<file path="config.mk">
export PLATFORM = asap7
export DESIGN_NAME = hazard_ctrl_flat
export DESIGN_NICKNAME = d
export VERILOG_FILES = /design/src/rtl/hazard_ctrl_if.sv /design/src/rtl/hazard_ctrl.sv /design/src/flat_wrapper.sv
export SDC_FILE = /design/constraint.sdc
export NUM_CORES = 1
export LEC_CHECK = 0
export BUFFER_PORTS_ARGS = -buffer_cell BUFx2_ASAP7_75t_R
export CORE_MARGIN = 2
export CORE_UTILIZATION = 32
export CORNER = WC
export DETAILED_ROUTE_END_ITERATION = 10
export MAX_ROUTING_LAYER = M5
export PLACE_DENSITY_LB_ADDON = 0.1
export SYNTH_ARGS = -nofsm -noshare
export SYNTH_HDL_FRONTEND = slang
export SYNTH_SLANG_ARGS = --single-unit
</file>
<file path="constraint.sdc">
# times in ps, capacitances in fF
create_clock -name clk_i -period 260 [get_ports clk_i]
set_input_delay 13 -clock clk_i [delete_from_list [all_inputs] [get_ports clk_i]]
set_output_delay 13 -clock clk_i [all_outputs]
set_load 0.5 [all_outputs]
</file>
<file path="src/rtl/hazard_ctrl_if.sv">
// Pipeline hazard control bundle: ID/EX/MEM observations in, stall/flush/freeze controls out.
// The perf counter outputs are always present; they read 0 unless HAZARD_PERF_EN is defined.
interface hazard_ctrl_if;
  logic [4:0]  IFID_RS1addr_i;
  logic [4:0]  IFID_RS2addr_i;
  logic        RS1use_i;
  logic        RS2use_i;
  logic        IDEX_MemRead_i;
  logic [4:0]  IDEX_RDaddr_i;
  logic        Branch_i;
  logic        EXMEM_MemAccess_i;
  logic        PCWrite_o;
  logic        IFIDWrite_o;
  logic        IFIDFlush_o;
  logic        NoOp_o;
  logic        Freeze_o;
  logic        busy_o;
  logic [31:0] stall_cnt_o;
  logic [31:0] flush_cnt_o;
  logic [31:0] freeze_cnt_o;

  modport master (
    output IFID_RS1addr_i, IFID_RS2addr_i, RS1use_i, RS2use_i,
           IDEX_MemRead_i, IDEX_RDaddr_i, Branch_i, EXMEM_MemAccess_i,
    input  PCWrite_o, IFIDWrite_o, IFIDFlush_o, NoOp_o, Freeze_o, busy_o,
           stall_cnt_o, flush_cnt_o, freeze_cnt_o
  );

  modport slave (
    input  IFID_RS1addr_i, IFID_RS2addr_i, RS1use_i, RS2use_i,
           IDEX_MemRead_i, IDEX_RDaddr_i, Branch_i, EXMEM_MemAccess_i,
    output PCWrite_o, IFIDWrite_o, IFIDFlush_o, NoOp_o, Freeze_o, busy_o,
           stall_cnt_o, flush_cnt_o, freeze_cnt_o
  );
endinterface

</file>
<file path="src/rtl/hazard_ctrl.sv">
// ID/EX hazard controller: load-use stall, branch flush, multi-cycle data-memory freeze.
// Optional perf counters are built only when HAZARD_PERF_EN is defined.
//
// state    | meaning
// RUN      | normal issue; a memory access in MEM may start a freeze
// MEM_WAIT | freeze in progress, cnt counts remaining cycles down to 0
// MEM_DONE | last cycle of the access; no freeze, retrigger masked
module hazard_ctrl #(
  parameter int MEM_LAT = 1
) (
  input  logic         clk_i,
  input  logic         rst_i,
  hazard_ctrl_if.slave bus
);

  typedef enum logic [1:0] {RUN, MEM_WAIT, MEM_DONE} state_t;

  localparam bit       LAT_MULTI = (MEM_LAT >= 2);
  localparam bit       LAT_TWO   = (MEM_LAT == 2);
  localparam logic [3:0] WAIT_INIT = (MEM_LAT > 2) ? 4'(MEM_LAT - 3) : 4'd0;

  state_t     state;
  logic [3:0] cnt;
  logic       luh;
  logic       mtrig;
  logic       freeze;

  assign luh = bus.IDEX_MemRead_i && (bus.IDEX_RDaddr_i != 5'd0) &&
               ((bus.RS1use_i && (bus.IFID_RS1addr_i == bus.IDEX_RDaddr_i)) ||
                (bus.RS2use_i && (bus.IFID_RS2addr_i == bus.IDEX_RDaddr_i)));
  assign mtrig  = (state == RUN) && bus.EXMEM_MemAccess_i && LAT_MULTI;
  assign freeze = mtrig || (state == MEM_WAIT);

  always_ff @(posedge clk_i or posedge rst_i) begin
    if (rst_i) begin
      state <= RUN;
      cnt   <= 4'd0;
    end else begin
      case (state)
        RUN: begin
          if (mtrig) begin
            if (LAT_TWO) begin
              state <= MEM_DONE;
            end else begin
              state <= MEM_WAIT;
              cnt   <= WAIT_INIT;
            end
          end
        end
        MEM_WAIT: begin
          if (cnt == 4'd0) state <= MEM_DONE;
          else             cnt   <= cnt - 4'd1;
        end
        default: state <= RUN;
      endcase
    end
  end

  // Freeze outranks load-use, which outranks branch: a branch alongside a
  // load-use sees stale operands and simply re-resolves next cycle.
  always_comb begin
    bus.PCWrite_o   = 1'b1;
    bus.IFIDWrite_o = 1'b1;
    bus.IFIDFlush_o = 1'b0;
    bus.NoOp_o      = 1'b0;
    bus.Freeze_o    = 1'b0;
    bus.busy_o      = (state != RUN);
    if (rst_i) begin
      bus.PCWrite_o   = 1'b0;
      bus.IFIDWrite_o = 1'b0;
      bus.NoOp_o      = 1'b1;
      bus.busy_o      = 1'b0;
    end else if (freeze) begin
      bus.Freeze_o    = 1'b1;
      bus.PCWrite_o   = 1'b0;
      bus.IFIDWrite_o = 1'b0;
    end else if (luh) begin
      bus.PCWrite_o   = 1'b0;
      bus.IFIDWrite_o = 1'b0;
      bus.NoOp_o      = 1'b1;
    end else if (bus.Branch_i) begin
      bus.IFIDFlush_o = 1'b1;
    end
  end

`ifdef HAZARD_PERF_EN
  logic [31:0] stall_cnt;
  logic [31:0] flush_cnt;
  logic [31:0] freeze_cnt;

  always_ff @(posedge clk_i or posedge rst_i) begin
    if (rst_i) begin
      stall_cnt  <= 32'd0;
      flush_cnt  <= 32'd0;
      freeze_cnt <= 32'd0;
    end else begin
      if (!freeze && luh && (stall_cnt != 32'hFFFF_FFFF))
        stall_cnt <= stall_cnt + 32'd1;
      if (bus.IFIDFlush_o && (flush_cnt != 32'hFFFF_FFFF))
        flush_cnt <= flush_cnt + 32'd1;
      if (freeze && (freeze_cnt != 32'hFFFF_FFFF))
        freeze_cnt <= freeze_cnt + 32'd1;
    end
  end

  assign bus.stall_cnt_o  = stall_cnt;
  assign bus.flush_cnt_o  = flush_cnt;
  assign bus.freeze_cnt_o = freeze_cnt;
`else
  assign bus.stall_cnt_o  = 32'd0;
  assign bus.flush_cnt_o  = 32'd0;
  assign bus.freeze_cnt_o = 32'd0;
`endif

endmodule

</file>
<file path="src/flat_wrapper.sv">
// flat-port wrapper written by rule: the top's interface ports become plain ports
module hazard_ctrl_flat 
#(
  parameter int MEM_LAT = 1
)
  (clk_i, rst_i, bus_IFID_RS1addr_i, bus_IFID_RS2addr_i, bus_RS1use_i, bus_RS2use_i, bus_IDEX_MemRead_i, bus_IDEX_RDaddr_i, bus_Branch_i, bus_EXMEM_MemAccess_i, bus_PCWrite_o, bus_IFIDWrite_o, bus_IFIDFlush_o, bus_NoOp_o, bus_Freeze_o, bus_busy_o, bus_stall_cnt_o, bus_flush_cnt_o, bus_freeze_cnt_o);
  hazard_ctrl_if bus_i ();
  input  logic clk_i;
  input  logic rst_i;
  input wire logic [$bits(bus_i.IFID_RS1addr_i)-1:0] bus_IFID_RS1addr_i;
  input wire logic [$bits(bus_i.IFID_RS2addr_i)-1:0] bus_IFID_RS2addr_i;
  input wire logic [$bits(bus_i.RS1use_i)-1:0] bus_RS1use_i;
  input wire logic [$bits(bus_i.RS2use_i)-1:0] bus_RS2use_i;
  input wire logic [$bits(bus_i.IDEX_MemRead_i)-1:0] bus_IDEX_MemRead_i;
  input wire logic [$bits(bus_i.IDEX_RDaddr_i)-1:0] bus_IDEX_RDaddr_i;
  input wire logic [$bits(bus_i.Branch_i)-1:0] bus_Branch_i;
  input wire logic [$bits(bus_i.EXMEM_MemAccess_i)-1:0] bus_EXMEM_MemAccess_i;
  output wire logic [$bits(bus_i.PCWrite_o)-1:0] bus_PCWrite_o;
  output wire logic [$bits(bus_i.IFIDWrite_o)-1:0] bus_IFIDWrite_o;
  output wire logic [$bits(bus_i.IFIDFlush_o)-1:0] bus_IFIDFlush_o;
  output wire logic [$bits(bus_i.NoOp_o)-1:0] bus_NoOp_o;
  output wire logic [$bits(bus_i.Freeze_o)-1:0] bus_Freeze_o;
  output wire logic [$bits(bus_i.busy_o)-1:0] bus_busy_o;
  output wire logic [$bits(bus_i.stall_cnt_o)-1:0] bus_stall_cnt_o;
  output wire logic [$bits(bus_i.flush_cnt_o)-1:0] bus_flush_cnt_o;
  output wire logic [$bits(bus_i.freeze_cnt_o)-1:0] bus_freeze_cnt_o;
  assign bus_i.IFID_RS1addr_i = bus_IFID_RS1addr_i;
  assign bus_i.IFID_RS2addr_i = bus_IFID_RS2addr_i;
  assign bus_i.RS1use_i = bus_RS1use_i;
  assign bus_i.RS2use_i = bus_RS2use_i;
  assign bus_i.IDEX_MemRead_i = bus_IDEX_MemRead_i;
  assign bus_i.IDEX_RDaddr_i = bus_IDEX_RDaddr_i;
  assign bus_i.Branch_i = bus_Branch_i;
  assign bus_i.EXMEM_MemAccess_i = bus_EXMEM_MemAccess_i;
  assign bus_PCWrite_o = bus_i.PCWrite_o;
  assign bus_IFIDWrite_o = bus_i.IFIDWrite_o;
  assign bus_IFIDFlush_o = bus_i.IFIDFlush_o;
  assign bus_NoOp_o = bus_i.NoOp_o;
  assign bus_Freeze_o = bus_i.Freeze_o;
  assign bus_busy_o = bus_i.busy_o;
  assign bus_stall_cnt_o = bus_i.stall_cnt_o;
  assign bus_flush_cnt_o = bus_i.flush_cnt_o;
  assign bus_freeze_cnt_o = bus_i.freeze_cnt_o;
  hazard_ctrl #(.MEM_LAT(MEM_LAT)) u_core (.clk_i(clk_i), .rst_i(rst_i), .bus(bus_i));
endmodule
</file>
==> summary.md, run 1 <==
| Metric | Value |
|---|---|
| GRT Total Usage | 0.0486 |
| WL/cell | 1.81 µm |
| Die Wd | 9.63 µm |
| Worst slew margin | 0.866 |
| Antenna-violating nets left | 0 |
| Worst path bufs/invs | 2 |
| Max Cap Viol | 0 |
| Initial Util | 0.337 |
| Final WL | 333 µm |
| CLK BUF | 0 |
| # hold bufs at CTS | 0 |
| Post-DP HPWL | between 300 and 400 µm |
| Worst-Margin Slew | approximately 43 ps |
| Gr ovfl total | 0 |
| Family with the most delay on the worst path | compound AO/OA/AOI/OAI gates |
| CP arrival | about 240 ps |
| Setup TNS | 0 ps |
| RSZ-0062 raised after global routing | no |
| Die ar. | 92.7 µm² |
| Initial DRC Count | 4 |
| Leak | 0.0553 µW |
| Drt pass-1 iters | 2 |
| Crit start category | primary input |
| Nature of the critical path endpoint | output port |
| WP data required | roughly 250 ps |
| Vias in the first global route | 727 |
| Final setup margin | roughly 8.5 ps |
| Cell-by-cell trace of the critical path | BUFx2 -> XNOR2x2 -> AND4x1 -> AOI22x1 -> OA211x2 -> BUFx3 |
| Synth warn | 1 |
| Hold Fails Final Rpt | 0 |
| Nets | 168 |
| Synth-to-Final Area Change | -0.574% |
| Fmax | 3.98 GHz |
| Die height | between 9 and 10 µm |
| Critical path type | in -> out |
| Pre-CTS setup slack | 2.92 ps |
| Placer Congestion | 0.559 |
| Ports | 124 |
| PwrDens | 1970 nW/µm² |
| # diodes | 0 |
| Post-route minimum period | 251 ps |
| CP peak stage delay | 51 ps |
| Unique masters post-synth | 14 |
| Status | completed |
| Num rows | 20 |
| Worst path slowest cell | OA211x2 |
| Postcts setup bufs | 0 |
| Fillers | between 150 and 200 |
| First-pass GRT wire length | 406 µm |
| Seq/Total Area, Yosys | 0 |
| Reg area | 0 µm² |
| Setup-failing EPs final | 0 |
| DRC errors left | 0 |
| Seq_cells | 0 |
| Worst Hold Class | in -> out |
| Core area | 30.0 µm² |
| Largest net degree at the start of global routing | 4 |
| Cell Area, Synth | 10.1 µm² |
| Avg Inst Size Synth | 0.0831 µm² |
| I/O Buffers | 24 |
| Mapped Cells | between 100 and 150 |
| Vias/cell | 3.38 |
| Worst VDD drop | 0.000793 V |
| Share of layout cells above drive strength 1 | 0.264 |
| CP max FO | 3 |
| Final Max Slew Viols | 0 |
| Total number of vias | ~620 |
| Period utilisation layout | 0.967 |
layout make-up:
cell class / count / area, µm² / share of cell area
Multi-Input combinational cell: 20 / 2.68 / 0.266
Inverter: 1 / 0.0437 / 0.00434
Tie cell: 98 / 4.29 / 0.425
Tap cell: 40 / 1.17 / 0.116
Timing Repair Buffer: 25 / 1.90 / 0.188
cells in the final DEF (no fill, tap or decap):
cell     Yosys  final
OA21x2       1      1
OAI21x1      1      1
OR5x1        1      1
AND2x2       2      2
BUFx2       99     20
AND4x1       2      2
XNOR2x1      1      1
OA211x2      1      1
INVx1        1      1
BUFx3        0      5
AOI22x1      1      1
NAND2x1      1      1
XNOR2x2      9      9
TIELOx1      1     98
per-layer routing:
layer,GRT usage,up-vias,part of all wire,wire length [µm]
M1,-,222,-,-
M2,0.0464,216,0.22,73
M3,0.0445,124,0.24,80
M4,0.0568,59,0.29,98
M5,0.0485,0,0.24,81
M6,-,0,0,0
M7,-,-,0,0
power by group:
group	switching, µW	total [µW]	internal [µW]	leakage [µW]
clock	0	0	0	0
sequential	0	0	0	0
combinational	9.91	19.8	9.86	0.0553
total	9.91	19.8	9.86	0.0553
what timing repair did:
item | 4_1_cts | 5_1_grt
endpoints found under the setup margin | 0 | 2
gates resized for setup | 0 | 5
endpoints found under the hold margin | 0 | 0
through the flow:
step	std cells	util	total power (µW)	hold WS (ps)	area [µm²]
6_report	184	0.335	19.8	95.1	10.1
5_1_grt	184	0.335	22.4	99.6	10.1
4_1_cts	184	0.333	17.9	96.4	10.0
3_5_place_dp	184	0.333	17.9	96.0	10.0
3_3_place_gp	184	0.333	17.8	96.1	10.0
2_1_floorplan	219	-	31.0	46.7	14.4
cell usage after synthesis:
master | count | area (µm²)
OR5x1 | 1 | 0.117
XNOR2x2 | 9 | 1.44
OAI21x1 | 1 | 0.117
OA21x2 | 1 | 0.102
BUFx2 | 99 | 7.22
AND2x2 | 2 | 0.175
BUFx6f | 1 | 0.146
AOI22x1 | 1 | 0.146
OA211x2 | 1 | 0.117
INVx1 | 1 | 0.0437
AND4x1 | 2 | 0.204
NAND2x1 | 1 | 0.0875
TIELOx1 | 1 | 0.0437
XNOR2x1 | 1 | 0.175
final timing paths:
check	start	to	slack [ps]	cells past startpoint
worst min-delay path	rst_i	bus_NoOp_o	95	4
worst max-delay path	bus_IDEX_RDaddr_i[0]	bus_IFIDFlush_o	9	6
cells by family after synthesis:
kind of cell,after synthesis,synth area share
AO/OA/AOI/OAI,4,0.0475
XOR/XNOR,10,0.160
buffers and inverters,101,0.731
other,1,0.00432
AND/OR/NAND/NOR,6,0.0576
Power figures use the tool's default switching activity.
==> inputs of run 2 (changes only) <==
CORE_UTILIZATION = 25   (was 32)
==> summary.md, run 2 (synthesis results as in run 1) <==
| Metric | Value |
|---|---|
| Share of layout cells above drive strength 1 | 0.264 |
| PwrDens | approximately 2000 nW/µm² |
| Dpl cells | ~190 |
| Placer Congestion | 0.563 |
| Final cell count without fillers | 188 |
| Hold Fails Final Rpt | 0 |
| CP arrival | 239 ps |
| Vias/cell | 3.38 |
| WP data required | 247 ps |
| Final Max Slew Viols | 0 |
| Antenna-violating nets left | 0 |
| Vias in the first global route | 735 |
| Initial Util | 0.272 |
| Worst-Margin Slew | 42.1 ps |
| CLK BUF | 0 |
| # diodes | 0 |
| Gr ovfl total | 0 |
| Status | completed |
| CP max FO | 3 |
| Post-DP HPWL | 340 µm |
| # hold bufs at CTS | 0 |
| Fmax | roughly 4.0 GHz |
| Crit start category | primary input |
| Period utilisation layout | 0.967 |
| WHS | 95.2 ps |
| Max Cap Viol | 0 |
| Nets | ~170 |
| Most common library cell in the layout ignoring fill and taps | TIELOx1 |
| Reg area | 0 µm² |
| Final WL | 337 µm |
| Ports | about 120 |
| Die ar. | 107 µm² |
| Die Wd | 10.4 µm |
| Initial DRC Count | 1 |
| Total number of vias | 636 |
| Synth-to-Final Area Change | 0.720% |
| Drt pass-1 iters | 2 |
| Largest net degree at the start of global routing | 4 |
| Overall Power | 19.9 µW |
| Num rows | 22 |
| Nature of the critical path endpoint | output port |
| Most frequent cells in the layout | TIELOx1, BUFx2, XNOR2x2 |
| Setup-failing EPs final | 0 |
| Worst VDD drop | about 0.00032 V |
| DRC errors left | 0 |
| WL/cell | around 1.8 µm |
| Die height | 10.4 µm |
| Post-route minimum period | around 250 ps |
| Critical path type | in -> out |
| Leak | between 0.05 and 0.06 µW |
| Setup TNS | 0 ps |
| Worst slew margin | 0.868 |
| First-pass GRT wire length | 439 µm |
| I/O Buffers | 24 |
| Seq_cells | 0 |
| Core area | 37.2 µm² |
| Worst Hold Class | in -> out |
| GRT Total Usage | 0.0440 |
| Util after Layout | 0.274 |
| Fillers | 201 |
-- run 2: final timing paths --
path	from	end	slack, ps	cells past startpoint
worst min-delay path	rst_i	bus_NoOp_o	95	4
worst max-delay path	bus_IDEX_RDaddr_i[4]	bus_IFIDFlush_o	8	6
-- run 2: layer usage --
metal / global-route usage / wire length (µm) / vias to the layer above
M1: - / - / 222
M2: 0.0510 / 100 / 231
M3: 0.0360 / 80 / 126
M4: 0.0417 / 77 / 57
M5: 0.0489 / 80 / 0
M6: - / 0 / 0
M7: - / 0 / -
-- run 2: layout make-up --
class | instances | area [µm²] | share of cell area
Timing Repair Buffer | 25 | 1.91 | 0.187
Tie cell | 98 | 4.29 | 0.420
Inverter | 1 | 0.0437 | 0.00429
Tap cell | 44 | 1.28 | 0.126
Multi-Input combinational cell | 20 | 2.68 | 0.263
-- run 2: where the power goes --
part | switching [µW] | internal [µW]
Combinational | 9.94 | 9.94
Clock | 0 | 0
Sequential | 0 | 0
Total | 9.94 | 9.94
-- run 2: metrics by stage --
| step | setup slack, ps | instance area (µm²) |
|---|---|---|
| global route | -0.0184 | 10.2 |
| detailed placement | 3.09 | 10.1 |
| global placement | 3.44 | 10.1 |
| floorplan | 44.1 | 14.4 |
| CTS | 3.09 | 10.1 |
| finish | 8.48 | 10.2 |
-- run 2: worst max-delay path, cell delays in order --
cell     delay, ps
BUFx2           31
XNOR2x2         44
AND4x1          47
AOI22x1         22
OA211x2         51
BUFx3           29
-- run 2: timing repair --
item | 4_1_cts | 5_1_grt
hold endpoints to repair | 0 | 0
gates resized for setup | 0 | 6
endpoints found under the setup margin | 0 | 2
setup buffers | 0 | 0
==> inputs of run 3 (changes only) <==
ABC_AREA = 1   (was default)
==> summary.md, run 3 <==
| Metric | Value |
|---|---|
| Die height | 10.6 µm |
| WL/cell | 1.81 µm |
| Sequential power share | 0 |
| # hold bufs at CTS | 0 |
| Worst path slowest cell | XOR2x2 |
| Unique masters post-synth | 14 |
| Status | completed |
| Vias/cell | 3.22 |
| Worst path bufs/invs | 3 |
| Synth warn | 1 |
| Fmax | 4.00 GHz |
| CTS resizes | 0 |
| Seq/Total Area, Yosys | 0 |
| Total number of vias | ~630 |
| Final Max Slew Viols | 0 |
| Synth-to-Final Area Change | 1.09% |
| Ports | 124 |
| First-pass GRT wire length | 454 µm |
| M3 routed WL | 123 µm |
| Leak | 0.0559 µW |
| Cell with the most instances after synthesis | BUFx2 |
| Post-route minimum period | 250 ps |
| Die Wd | approximately 11 µm |
| Nature of the critical path endpoint | output port |
| CP max FO | 3 |
| Postcts setup bufs | 0 |
| DRC errors left | 0 |
| Die ar. | approximately 110 µm² |
| RSZ-0062 raised after global routing | no |
| Placer Congestion | ~0.56 |
| Nets | 174 |
| Initial DRC Count | 4 |
| # diodes | 0 |
| Most common library cell in the layout ignoring fill and taps | TIELOx1 |
| M2 Wirelength | approximately 83 µm |
| Synth top area cells | BUFx2, XOR2x1, XOR2x2 |
| GRT Total Usage | 0.0456 |
| Most common cell type on the critical path | BUFx2 |
| Worst slew margin | 0.815 |
| CP peak stage delay | 51 ps |
| Highest Signal Layer | M5 |
| CLK BUF | 0 |
| PwrDens | 1970 nW/µm² |
| Worst VDD drop | 0.000320 V |
| Worst-Margin Slew | 59.2 ps |
| Setup TNS | 0 ps |
| Seq_cells | 0 |
| Period utilisation layout | 0.962 |
| Fillers | 259 |
| Worst Hold Class | in -> out |
| Internal | around 8.9 µW |
| Mapped Cells | ~130 |
| Avg Inst Size Synth | between 0.08 and 0.09 µm² |
| Cell-by-cell trace of the critical path | BUFx2 -> XOR2x2 -> NOR2x1 -> NAND3x1 -> AOI21x1 -> NOR2x2 -> INVx4 -> BUFx2 |
| Net Sw Frac | 0.578 |
| Cell Area, Synth | 10.7 µm² |
| Core area | 40.2 µm² |
| Gr ovfl total | 0 |
| CP arrival | 237 ps |
| Post-DP HPWL | between 300 and 400 µm |
| Vias in the first global route | 737 |
| Synth cell count leaders | BUFx2, NOR2x1, XOR2x1 |
| Setup-failing EPs final | 0 |
| Most frequent cells in the layout | TIELOx1, BUFx2, NOR2x1, XOR2x1, XOR2x2 |
| Post-synth top area share | 0.673 |
| Crit start category | primary input |
| Antenna-violating nets left | 0 |
| Hold Fails Final Rpt | 0 |
| Clock power share | 0 |
| Drt pass-1 iters | 2 |
| Final WL | 355 µm |
| Max Cap Viol | 0 |
| Num rows | 23 |
| Critical path type | in -> out |
| Final cell count without fillers | 196 |
| Combinational power share | 1.000 |
| Reg area | 0 µm² |
| Initial Util | 0.267 |
| WP data required | 247 ps |
| Yosys top cell by area | BUFx2 |
| Util after Layout | 0.270 |
| I/O Buffers | 24 |
| Family with the most delay on the worst path | simple AND/OR/NAND/NOR gates |
| Share of layout cells above drive strength 1 | 0.207 |
| Largest net degree at the start of global routing | 4 |
| Dpl cells | 196 |
| M4 WL | 86 µm |
| Switch Pwr | 12.3 µW |
## run 3: cell count changes after synthesis, sizes merged, moves of 2 or more
cell,delta
XNOR2,-10
NOR2,+7
AND4,-2
AND2,-2
INV,+3
NAND3,+2
XOR2,+10
## run 3: final cells by class
cell class	count	area, µm²	area share
Tie cell	98	4.29	0.395
Multi-Input combinational cell	24	3.25	0.300
Timing Repair Buffer	24	1.75	0.161
Tap cell	46	1.34	0.124
Inverter	4	0.219	0.0202
## run 3: power groups by stage
stage          Sequential, µW  Clock (µW)  Combinational [µW]
4_1_cts                     0           0                19.7
5_1_grt                     0           0                24.1
3_5_place_dp                0           0                19.6
3_3_place_gp                0           0                19.6
2_1_floorplan               0           0                31.6
6_report                    0           0                21.3
## run 3: path summary, 6_finish.rpt
| check | from | to | slack, ps | cells after the start |
|---|---|---|---|---|
| hold / removal | rst_i | bus_IFIDFlush_o | 100 | 3 |
| setup / recovery | bus_IDEX_RDaddr_i[2] | bus_NoOp_o | 10 | 8 |
## run 3: cells by family after synthesis
kind of cell	count (synthesis)	synth area share
other cells	1	0.00408
buf+inv	103	0.693
simple gates	12	0.124
compound gates	2	0.0217
xor+xnor	10	0.158
## run 3: metal layers
layer | vias up | GRT usage
M1 | 223 | -
M2 | 220 | 0.0440
M3 | 126 | 0.0597
M4 | 62 | 0.0442
M5 | 0 | 0.0298
M6 | 0 | -
M7 | - | -
## run 3: stage by stage
stage	hold slack [ps]	area, µm²	total power (µW)	setup slack, ps
CTS	101	10.8	19.7	4.96
global route	104	10.8	24.1	0.722
detailed placement	101	10.8	19.6	5.00
global placement	99.4	10.8	19.6	7.89
finish	100	10.8	21.3	9.93
floorplan	37.6	15.0	31.6	57.7
